==> config.mk <==
export PLATFORM = ihp-sg13g2
export DESIGN_NAME = lsp_weight_gen_flat
export DESIGN_NICKNAME = d
export VERILOG_FILES = /design/src/rtl/lsp_wegt_pkg.sv /design/src/rtl/lsp_weight_gen_if.sv /design/src/rtl/lsp_wegt_norm_s.sv /design/src/rtl/lsp_weight_gen.sv /design/src/flat_wrapper.sv
export SDC_FILE = /design/constraint.sdc
export NUM_CORES = 2
export LEC_CHECK = 0
export ABC_CLOCK_PERIOD_IN_PS = 7700
export BUFFER_PORTS_ARGS = -buffer_cell sg13g2_buf_2
export CORE_MARGIN = 20
export CORE_UTILIZATION = 62
export DETAILED_ROUTE_END_ITERATION = 10
export PLACE_DENSITY = 0.83
export RECOVER_POWER = 100
export SKIP_CTS_REPAIR_TIMING = 1
export SYNTH_ARGS = -nofsm -noshare
export SYNTH_HDL_FRONTEND = slang
export SYNTH_SLANG_ARGS = --single-unit
==> constraint.sdc <==
create_clock -name clk -period 7.7 [get_ports clk]
set_input_delay 0.77 -clock clk [delete_from_list [all_inputs] [get_ports clk]]
set_output_delay 0.77 -clock clk [all_outputs]
set_load 0.02 [all_outputs]
==> src/rtl/lsp_wegt_pkg.sv <==
// Shared constants, FSM state type and ETSI-style saturating arithmetic
// helpers for the LSP weighting-coefficient generator.
package lsp_wegt_pkg;

  localparam logic signed [15:0] PI04    = 16'sd1029;
  localparam logic signed [15:0] PI92    = 16'sd23677;
  localparam logic signed [15:0] CONST10 = 16'sd20480;
  localparam logic signed [15:0] CONST12 = 16'sd19661;
  localparam logic signed [15:0] OFFS    = 16'sd8192;
  localparam logic signed [15:0] BASE    = 16'sd2048;

  typedef enum logic [2:0] {
    ST_IDLE,
    ST_LOAD,
    ST_DIFF,
    ST_WEIGHT,
    ST_EMPH,
    ST_MAX,
    ST_NORM,
    ST_OUT
  } wegt_state_e;

  function automatic logic signed [15:0] add_sat16(input logic signed [15:0] a,
                                                   input logic signed [15:0] b);
    logic signed [16:0] s;
    s = {a[15], a} + {b[15], b};
    if (s > 17'sd32767) return 16'sh7fff;
    if (s < -17'sd32768) return 16'sh8000;
    return s[15:0];
  endfunction

  function automatic logic signed [15:0] sub_sat16(input logic signed [15:0] a,
                                                   input logic signed [15:0] b);
    logic signed [16:0] s;
    s = {a[15], a} - {b[15], b};
    if (s > 17'sd32767) return 16'sh7fff;
    if (s < -17'sd32768) return 16'sh8000;
    return s[15:0];
  endfunction

  // 2ab; only (-32768)^2 overflows the doubled product.
  function automatic logic signed [31:0] l_mult(input logic signed [15:0] a,
                                                input logic signed [15:0] b);
    logic signed [31:0] p;
    if (a == 16'sh8000 && b == 16'sh8000) return 32'sh7fffffff;
    p = {{16{a[15]}}, a} * {{16{b[15]}}, b};
    return {p[30:0], 1'b0};
  endfunction

  function automatic logic signed [31:0] l_shl_sat32(input logic signed [31:0] x,
                                                     input logic [4:0] n);
    logic signed [63:0] e;
    e = {{32{x[31]}}, x};
    e = e <<< n;
    if (e > 64'sd2147483647) return 32'sh7fffffff;
    if (e < -64'sd2147483648) return 32'sh80000000;
    return e[31:0];
  endfunction

  function automatic logic signed [15:0] shl_sat16(input logic signed [15:0] x,
                                                   input logic [3:0] n);
    logic signed [31:0] e;
    e = {{16{x[15]}}, x};
    e = e <<< n;
    if (e > 32'sd32767) return 16'sh7fff;
    if (e < -32'sd32768) return 16'sh8000;
    return e[15:0];
  endfunction

  function automatic logic signed [15:0] hi16(input logic signed [31:0] x);
    return x[31:16];
  endfunction

endpackage

==> src/rtl/lsp_weight_gen_if.sv <==
// LSP input stream and weight output stream of the generator.
// master: LSP buffer / codebook search side; slave: the generator.
interface lsp_weight_gen_if;
  logic        lsp_valid;
  logic        lsp_ready;
  logic [15:0] lsp_data;
  logic        wegt_valid;
  logic        wegt_ready;
  logic [15:0] wegt_data;
  logic        wegt_last;

  modport master (output lsp_valid, lsp_data, wegt_ready,
                  input  lsp_ready, wegt_valid, wegt_data, wegt_last);
  modport slave  (input  lsp_valid, lsp_data, wegt_ready,
                  output lsp_ready, wegt_valid, wegt_data, wegt_last);
endinterface

==> src/rtl/lsp_wegt_norm_s.sv <==
// Leading-sign count of a 16-bit signed value (norm_s); norm_s(0) = 0.
module lsp_wegt_norm_s (
  input  logic signed [15:0] x_i,
  output logic [3:0]         sft_o
);
  logic [14:0] mag;
  logic        found;

  // count redundant sign bits below bit 15
  always_comb begin
    mag   = x_i[15] ? ~x_i[14:0] : x_i[14:0];
    sft_o = 4'd0;
    found = 1'b0;
    for (int b = 14; b >= 0; b--) begin
      if (!found) begin
        if (mag[b]) found = 1'b1;
        else        sft_o = sft_o + 4'd1;
      end
    end
    if (x_i == 16'sd0) sft_o = 4'd0;
  end
endmodule

==> src/rtl/lsp_weight_gen.sv <==
// LSP weighting-coefficient generator (Get_wegt, order M).
// Optional build macro LSP_WEGT_NORM_EN: adds MAX/NORM passes and
// normalises the streamed weights; otherwise raw weights, sft_out = 0.
//
// state  | meaning
// IDLE   | waiting for flsp[0]
// LOAD   | collecting flsp[1..M-1]
// DIFF   | buf[i] from neighbouring LSPs, one index per cycle
// WEIGHT | buf[i] -> w[i]
// EMPH   | CONST12 scaling of w[EMPH_LO] and w[EMPH_HI]
// MAX    | running max of w[]
// NORM   | shift = norm_s(max)
// OUT    | stream w[i] << shift with backpressure
module lsp_weight_gen
  import lsp_wegt_pkg::*;
#(
  parameter int M       = 10,
  parameter int EMPH_LO = 4,
  parameter int EMPH_HI = 5
) (
  input  logic             clk,
  input  logic             reset,
  lsp_weight_gen_if.slave  bus,
  output logic [3:0]       sft_out,
  output logic             busy
);
  localparam int IW = $clog2(M);
  localparam int CW = IW + 1;
  localparam logic [CW-1:0] CNT_LAST = CW'(M - 1);
  localparam logic [CW-1:0] CNT_M    = CW'(M);
  localparam bit TWO_EMPH = (EMPH_LO != EMPH_HI);

  wegt_state_e        state_q, state_d;
  logic [CW-1:0]      cnt_q, cnt_d;
  logic [IW-1:0]      idx, idx_p1, idx_m1, eidx;
  logic               armed_q;
  logic               lsp_fire, wegt_fire;
  logic signed [15:0] flsp_q [M];
  logic signed [15:0] work_q [M];
  logic signed [15:0] diff_v, out_w;

`ifdef LSP_WEGT_NORM_EN
  logic signed [15:0] max_q;
  logic [3:0]         sft_q, norm_sft;

  lsp_wegt_norm_s u_norm (.x_i(max_q), .sft_o(norm_sft));
`endif

  function automatic logic signed [15:0] calc_w(input logic signed [15:0] b);
    logic signed [15:0] t;
    if (b > 16'sd0) return BASE;
    t = hi16(l_shl_sat32(l_mult(b, b), 5'd2));
    t = hi16(l_shl_sat32(l_mult(t, CONST10), 5'd2));
    return add_sat16(t, BASE);
  endfunction

  function automatic logic signed [15:0] calc_emph(input logic signed [15:0] w);
    return hi16(l_shl_sat32(l_mult(w, CONST12), 5'd1));
  endfunction

  assign idx    = cnt_q[IW-1:0];
  assign idx_p1 = idx + IW'(1);
  assign idx_m1 = idx - IW'(1);
  assign eidx   = (cnt_q == '0) ? IW'(EMPH_LO) : IW'(EMPH_HI);

  assign bus.lsp_ready = armed_q &&
                         ((state_q == ST_IDLE) || (state_q == ST_LOAD && cnt_q != CNT_M));
  assign lsp_fire      = bus.lsp_valid && bus.lsp_ready;
  assign bus.wegt_valid = (state_q == ST_OUT);
  assign bus.wegt_last  = bus.wegt_valid && (cnt_q == CNT_LAST);
  assign wegt_fire      = bus.wegt_valid && bus.wegt_ready;
  assign busy           = (state_q != ST_IDLE);

`ifdef LSP_WEGT_NORM_EN
  assign out_w   = shl_sat16(work_q[idx], sft_q);
  assign sft_out = sft_q;
`else
  assign out_w   = work_q[idx];
  assign sft_out = 4'd0;
`endif
  assign bus.wegt_data = bus.wegt_valid ? out_w : '0;

  // lsp_ready stays low for the first cycle after reset
  always_ff @(posedge clk) begin
    if (reset) armed_q <= 1'b0;
    else       armed_q <= 1'b1;
  end

  // state and index register
  always_ff @(posedge clk) begin
    if (reset) begin
      state_q <= ST_IDLE;
      cnt_q   <= '0;
    end else begin
      state_q <= state_d;
      cnt_q   <= cnt_d;
    end
  end

  // next state and index sequencing
  always_comb begin
    state_d = state_q;
    cnt_d   = cnt_q;
    case (state_q)
      ST_IDLE: if (lsp_fire) begin
        state_d = ST_LOAD;
        cnt_d   = CW'(1);
      end
      ST_LOAD: begin
        if (cnt_q == CNT_M) begin
          state_d = ST_DIFF;
          cnt_d   = '0;
        end else if (lsp_fire) begin
          cnt_d = cnt_q + CW'(1);
        end
      end
      ST_DIFF: begin
        if (cnt_q == CNT_LAST) begin
          state_d = ST_WEIGHT;
          cnt_d   = '0;
        end else cnt_d = cnt_q + CW'(1);
      end
      ST_WEIGHT: begin
        if (cnt_q == CNT_LAST) begin
          state_d = ST_EMPH;
          cnt_d   = '0;
        end else cnt_d = cnt_q + CW'(1);
      end
      ST_EMPH: begin
        if (TWO_EMPH && cnt_q == '0) begin
          cnt_d = CW'(1);
        end else begin
          cnt_d = '0;
`ifdef LSP_WEGT_NORM_EN
          state_d = ST_MAX;
`else
          state_d = ST_OUT;
`endif
        end
      end
      ST_MAX: begin
        if (cnt_q == CNT_LAST) begin
          state_d = ST_NORM;
          cnt_d   = '0;
        end else cnt_d = cnt_q + CW'(1);
      end
      ST_NORM: begin
        state_d = ST_OUT;
        cnt_d   = '0;
      end
      ST_OUT: if (wegt_fire) begin
        if (cnt_q == CNT_LAST) begin
          state_d = ST_IDLE;
          cnt_d   = '0;
        end else cnt_d = cnt_q + CW'(1);
      end
      default: begin
        state_d = ST_IDLE;
        cnt_d   = '0;
      end
    endcase
  end

  // neighbour difference for the current DIFF index; ends use fixed guards
  always_comb begin
    diff_v = '0;
    if (idx == '0)
      diff_v = sub_sat16(flsp_q[1], PI04 + OFFS);
    else if (cnt_q == CNT_LAST)
      diff_v = sub_sat16(PI92 - OFFS, flsp_q[M-2]);
    else
      diff_v = sub_sat16(sub_sat16(flsp_q[idx_p1], flsp_q[idx_m1]), OFFS);
  end

  // datapath: load, buf -> w in place, emphasis, max and shift capture
  always_ff @(posedge clk) begin
    if (reset) begin
      for (int i = 0; i < M; i++) begin
        flsp_q[i] <= '0;
        work_q[i] <= '0;
      end
`ifdef LSP_WEGT_NORM_EN
      max_q <= '0;
      sft_q <= '0;
`endif
    end else begin
      case (state_q)
        ST_IDLE, ST_LOAD: if (lsp_fire) flsp_q[idx] <= $signed(bus.lsp_data);
        ST_DIFF: begin
          work_q[idx] <= diff_v;
`ifdef LSP_WEGT_NORM_EN
          max_q <= '0;
`endif
        end
        ST_WEIGHT: work_q[idx]  <= calc_w(work_q[idx]);
        ST_EMPH:   work_q[eidx] <= calc_emph(work_q[eidx]);
`ifdef LSP_WEGT_NORM_EN
        ST_MAX:  if (work_q[idx] > max_q) max_q <= work_q[idx];
        ST_NORM: sft_q <= norm_sft;
`endif
        default: ;
      endcase
    end
  end
endmodule

==> src/flat_wrapper.sv <==
// flat-port wrapper written by rule: the top's interface ports become plain ports
module lsp_weight_gen_flat import lsp_wegt_pkg::*;
#(
  parameter int M       = 10,
  parameter int EMPH_LO = 4,
  parameter int EMPH_HI = 5
)
  (clk, reset, sft_out, busy, bus_lsp_valid, bus_lsp_data, bus_wegt_ready, bus_lsp_ready, bus_wegt_valid, bus_wegt_data, bus_wegt_last);
  lsp_weight_gen_if bus_i ();
  input  logic clk;
  input  logic reset;
  output logic [3:0] sft_out;
  output logic busy;
  input wire logic [$bits(bus_i.lsp_valid)-1:0] bus_lsp_valid;
  input wire logic [$bits(bus_i.lsp_data)-1:0] bus_lsp_data;
  input wire logic [$bits(bus_i.wegt_ready)-1:0] bus_wegt_ready;
  output wire logic [$bits(bus_i.lsp_ready)-1:0] bus_lsp_ready;
  output wire logic [$bits(bus_i.wegt_valid)-1:0] bus_wegt_valid;
  output wire logic [$bits(bus_i.wegt_data)-1:0] bus_wegt_data;
  output wire logic [$bits(bus_i.wegt_last)-1:0] bus_wegt_last;
  assign bus_i.lsp_valid = bus_lsp_valid;
  assign bus_i.lsp_data = bus_lsp_data;
  assign bus_i.wegt_ready = bus_wegt_ready;
  assign bus_lsp_ready = bus_i.lsp_ready;
  assign bus_wegt_valid = bus_i.wegt_valid;
  assign bus_wegt_data = bus_i.wegt_data;
  assign bus_wegt_last = bus_i.wegt_last;
  lsp_weight_gen #(.M(M), .EMPH_LO(EMPH_LO), .EMPH_HI(EMPH_HI)) u_core (.clk(clk), .reset(reset), .bus(bus_i), .sft_out(sft_out), .busy(busy));
endmodule
==> summary.md <==
| Metric | Value |
|---|---|
| Post-detail-place hpwl | `191.5 mm` |
| Synth warn | `1` |
| Path depth of the worst reg2reg path | `43` |
| Die Ht | `439.3 um` |
| Failing checks | `fanout limit` |
| # rows | `104` |
| Pwr/cell area | `79.99 nW/um^2` |
| Sequential cell area | `25,720 um^2` |
| Largest stage delay, worst path | `0.33 ns` |
| Internal reg-to-reg setup slack | `0.33 ns` |
| Startpoint types | `flop` |
| Multi-input logic area | `62,790 um^2` |
| Finish-stage setup viols | `0` |
| GR Util All Layers | `15.81%` |
| Most common cell after layout, fill and taps aside | `o21ai_1` |
| Minimum clock period | `7.370 ns` |
| Ys flop type | `dfrbpq_1` |
| Inserted Diodes | `0` |
| Sequential-to-total area share from yosys stat | `26.02%` |
| Antenna violations before repair | `0` |
| Final GP Congestion | `0.5690` |
| CP top delay family | `compound AO/OA/AOI/OAI gates` |
| #FFs+latches synth | `525` |
| Initial DRT Pass Iterations | `7` |
| Critical path endpoint category | `flop` |
| Clock Path Buffers | `3` |
| Grt ovf | `0` |
| Post-Syn Area | `98,860 um^2` |
| WL final | `252.0 mm` |
| CP Max Fanout | `8` |
| Placed cell count | `7,636` |
| Worst Skew | `0.01932 ns` |
| # nets final | `7,828` |
| Metal2 Use GR | `39.24%` |
| Period utilisation layout | `95.71%` |
| CTS clock-pin slew for the worst setup and hold paths | `0.03 ns` |
| Lkg Pwr | `3870 nW` |
| Area share of the largest cell type after synthesis | `26.02%` |
| Syn avg cell area | `13.39 um^2` |
| Final hold violation count | `0` |
| Status | `finished with violations` |
| GR Layer Usage Metal3 | `23.25%` |
| FILL cells | `7,644` |
| Worst Tran Pin Value | `0.7345 ns` |
| Ranking of synthesized cells by area | `dfrbpq_1 26%, o21ai_1 8.5%, xnor2_1 7.0%, mux2_1 5.9%, mux4_1 5.9%` |
| PnR worst setup slack | `0.3300 ns` |
| Max-fanout violation count | `1` |
| Metal4 Resource Use GR | `2.186%` |
| Clock root cell | `buf_16` |
| Data arrival time at the worst-slack endpoint | `7.54 ns` |
| Vias/cell | `7.382` |
| Wire length of the first global-routing pass | `372.8 mm` |
| Synth-to-Final Area Change | `5.626%` |
| Slowest-stage cell, CP | `a221oi_1` |
| Crit path buf inv count | `12` |
| Hold Path Depth | `2` |
| Layout cell share with drive strength beyond 1 | `3.260%` |
| Hold Crit Start | `u_core.work_q[15][13]` |
| Layout Cells excl Fill | `7,821` |
| Worst slack, placed | `0.2316 ns` |
| MaxCap Viol Count | `0` |
| Synth area leader | `dfrbpq_1` |
| Num CTS Buffers | `83` |
| Cells after synthesis | `7,383` |
| HP Class | `reg2reg` |
| Core area | `156,800 um^2` |
| Vias in the first global route | `52,280` |
| Initial Utilization | `63.04%` |
| Slew margin rel. | `70.71%` |
| Largest net degree at the start of global routing | `17` |
| I/O pin total | `44` |
| Fmax | `135.7 MHz` |
| Metal2 Wirelength | `115.4 mm` |
| Antenna Nets Post-Route | `0` |
| Max Slew Vio Count | `0` |
| CTS tree | `built` |
| Via Count | `57,730` |
| # DRC | `0` |
| Sink Count | `525` |
| Netlist cell types | `40` |
| Final core utilization | `66.59%` |
| Wire length on Metal3 | `102.0 mm` |
| Most frequent cells in the layout | `930 x o21ai_1, 758 x nand2_1, 735 x buf_1` |
| Cell mode on critical path | `buf_1` |
| Buffers on Ports | `39` |
| Most Crowded Layer GR | `Metal2` |
| Hold Path End | `u_core.work_q[15][13]` |
| H-tree Lvls | `4` |
| Critical path class | `reg2reg` |
| Die area | `193,000 um^2` |
| Routed len/inst | `32.22 um` |
| Reg2reg end | `u_core.work_q[15][1]` |
| # Taps | `0` |
| DRT iter0 DRCs | `5,706` |
| Worst vdd rail ir drop | `0.002301 V` |
| Later-pin clock latency in the skew report | `0.34 ns` |
| Critical Path RT | `7.87 ns` |
| Die X-Extent | `439.3 um` |
| Metal4 wire len | `32.35 mm` |
## metal layers
metal   share of wire (%)  up-vias
Metal2                 46    26760
Metal3                 40     4310
Metal5               0.87        -
Metal4                 13      211
Metal1                  -    26450
## Yosys cell counts (26+ instances only)
library cell	instances
a21o_1	158
a21oi_1	493
a221oi_1	144
a22oi_1	189
and2_1	174
and3_1	63
and4_1	26
buf_1	728
buf_2	161
buf_4	97
buf_8	50
dfrbpq_1	525
inv_1	139
mux2_1	322
mux4_1	153
nand2_1	758
nand2b_1	103
nand3_1	424
nand3b_1	29
nand4_1	72
nor2_1	502
nor2b_1	130
nor3_1	163
nor4_1	49
o21ai_1	930
or2_1	85
or3_1	49
xnor2_1	475
xor2_1	144
## tightest hold or removal path: stages, from the launching register on
cell	delay [ns]
dfrbpq_1	0.18
nand2_1	0.04
o21ai_1	0.04
## cell families after synthesis
| group | after synthesis | synth area share, % |
|---|---|---|
| other cells | 2 | 0.01468 |
| simple gates | 2660 | 23.18 |
| buf+inv | 1183 | 10.53 |
| flops | 525 | 26.02 |
| compound gates | 1919 | 19.35 |
| mux | 475 | 11.81 |
| xor+xnor | 619 | 9.089 |
## cell type report
| class | instances | area share, % |
|---|---|---|
| Tie cell | 529 | 3.677 |
| Timing Repair Buffer | 856 | 6.589 |
| Clock buffer | 98 | 4.236 |
| Multi-Input combinational cell | 5673 | 60.13 |
| Inverter | 140 | 0.7333 |
| Sequential cell | 525 | 24.63 |
## where the power goes
part | internal [mW] | switching (mW) | total (mW)
Combinational | 0.702 | 1.10 | 1.80
Sequential | 3.76 | 0.0298 | 3.79
Clock | 1.84 | 0.919 | 2.76
Total | 6.30 | 2.05 | 8.35
## sequential cells by signal, summed over array words and instances, names as in the netlist, named ones only
signal,flops
u_core.armed_q,1
u_core.cnt_q,5
u_core.flsp_q,256
u_core.state_q,3
u_core.work_q,256
## through the flow
| step | TNS (ns) | total power, mW | hold slack, ns | instance area (um^2) |
|---|---|---|---|---|
| floorplan | 0 | 5.142 | 0.2614 | 102700 |
| global placement | 0 | 5.485 | 0.2709 | 98930 |
| detailed placement | 0 | 5.521 | 0.2761 | 98930 |
| CTS | 0 | 8.239 | 0.2835 | 103400 |
| global route | -2.084 | 8.533 | 0.2995 | 104400 |
| finish | 0 | 8.353 | 0.2837 | 104400 |
## how the worst max path moves through the flow
stage | from | slack (ns) | cells past startpoint | endpoint
5_1_grt | flop | -0.1 | 41 | u_core.work_q[6][2]
4_1_cts | flop | 0.13 | 40 | u_core.work_q[15][9]
3_3_place_gp | flop | 0.46 | 42 | u_core.work_q[14][9]
6_report | flop | 0.33 | 43 | u_core.work_q[15][1]
2_1_floorplan | flop | 2.04 | 44 | u_core.work_q[4][13]
3_5_place_dp | flop | 0.23 | 40 | u_core.work_q[15][9]
Note: power is estimated with default switching activity, not from simulation.
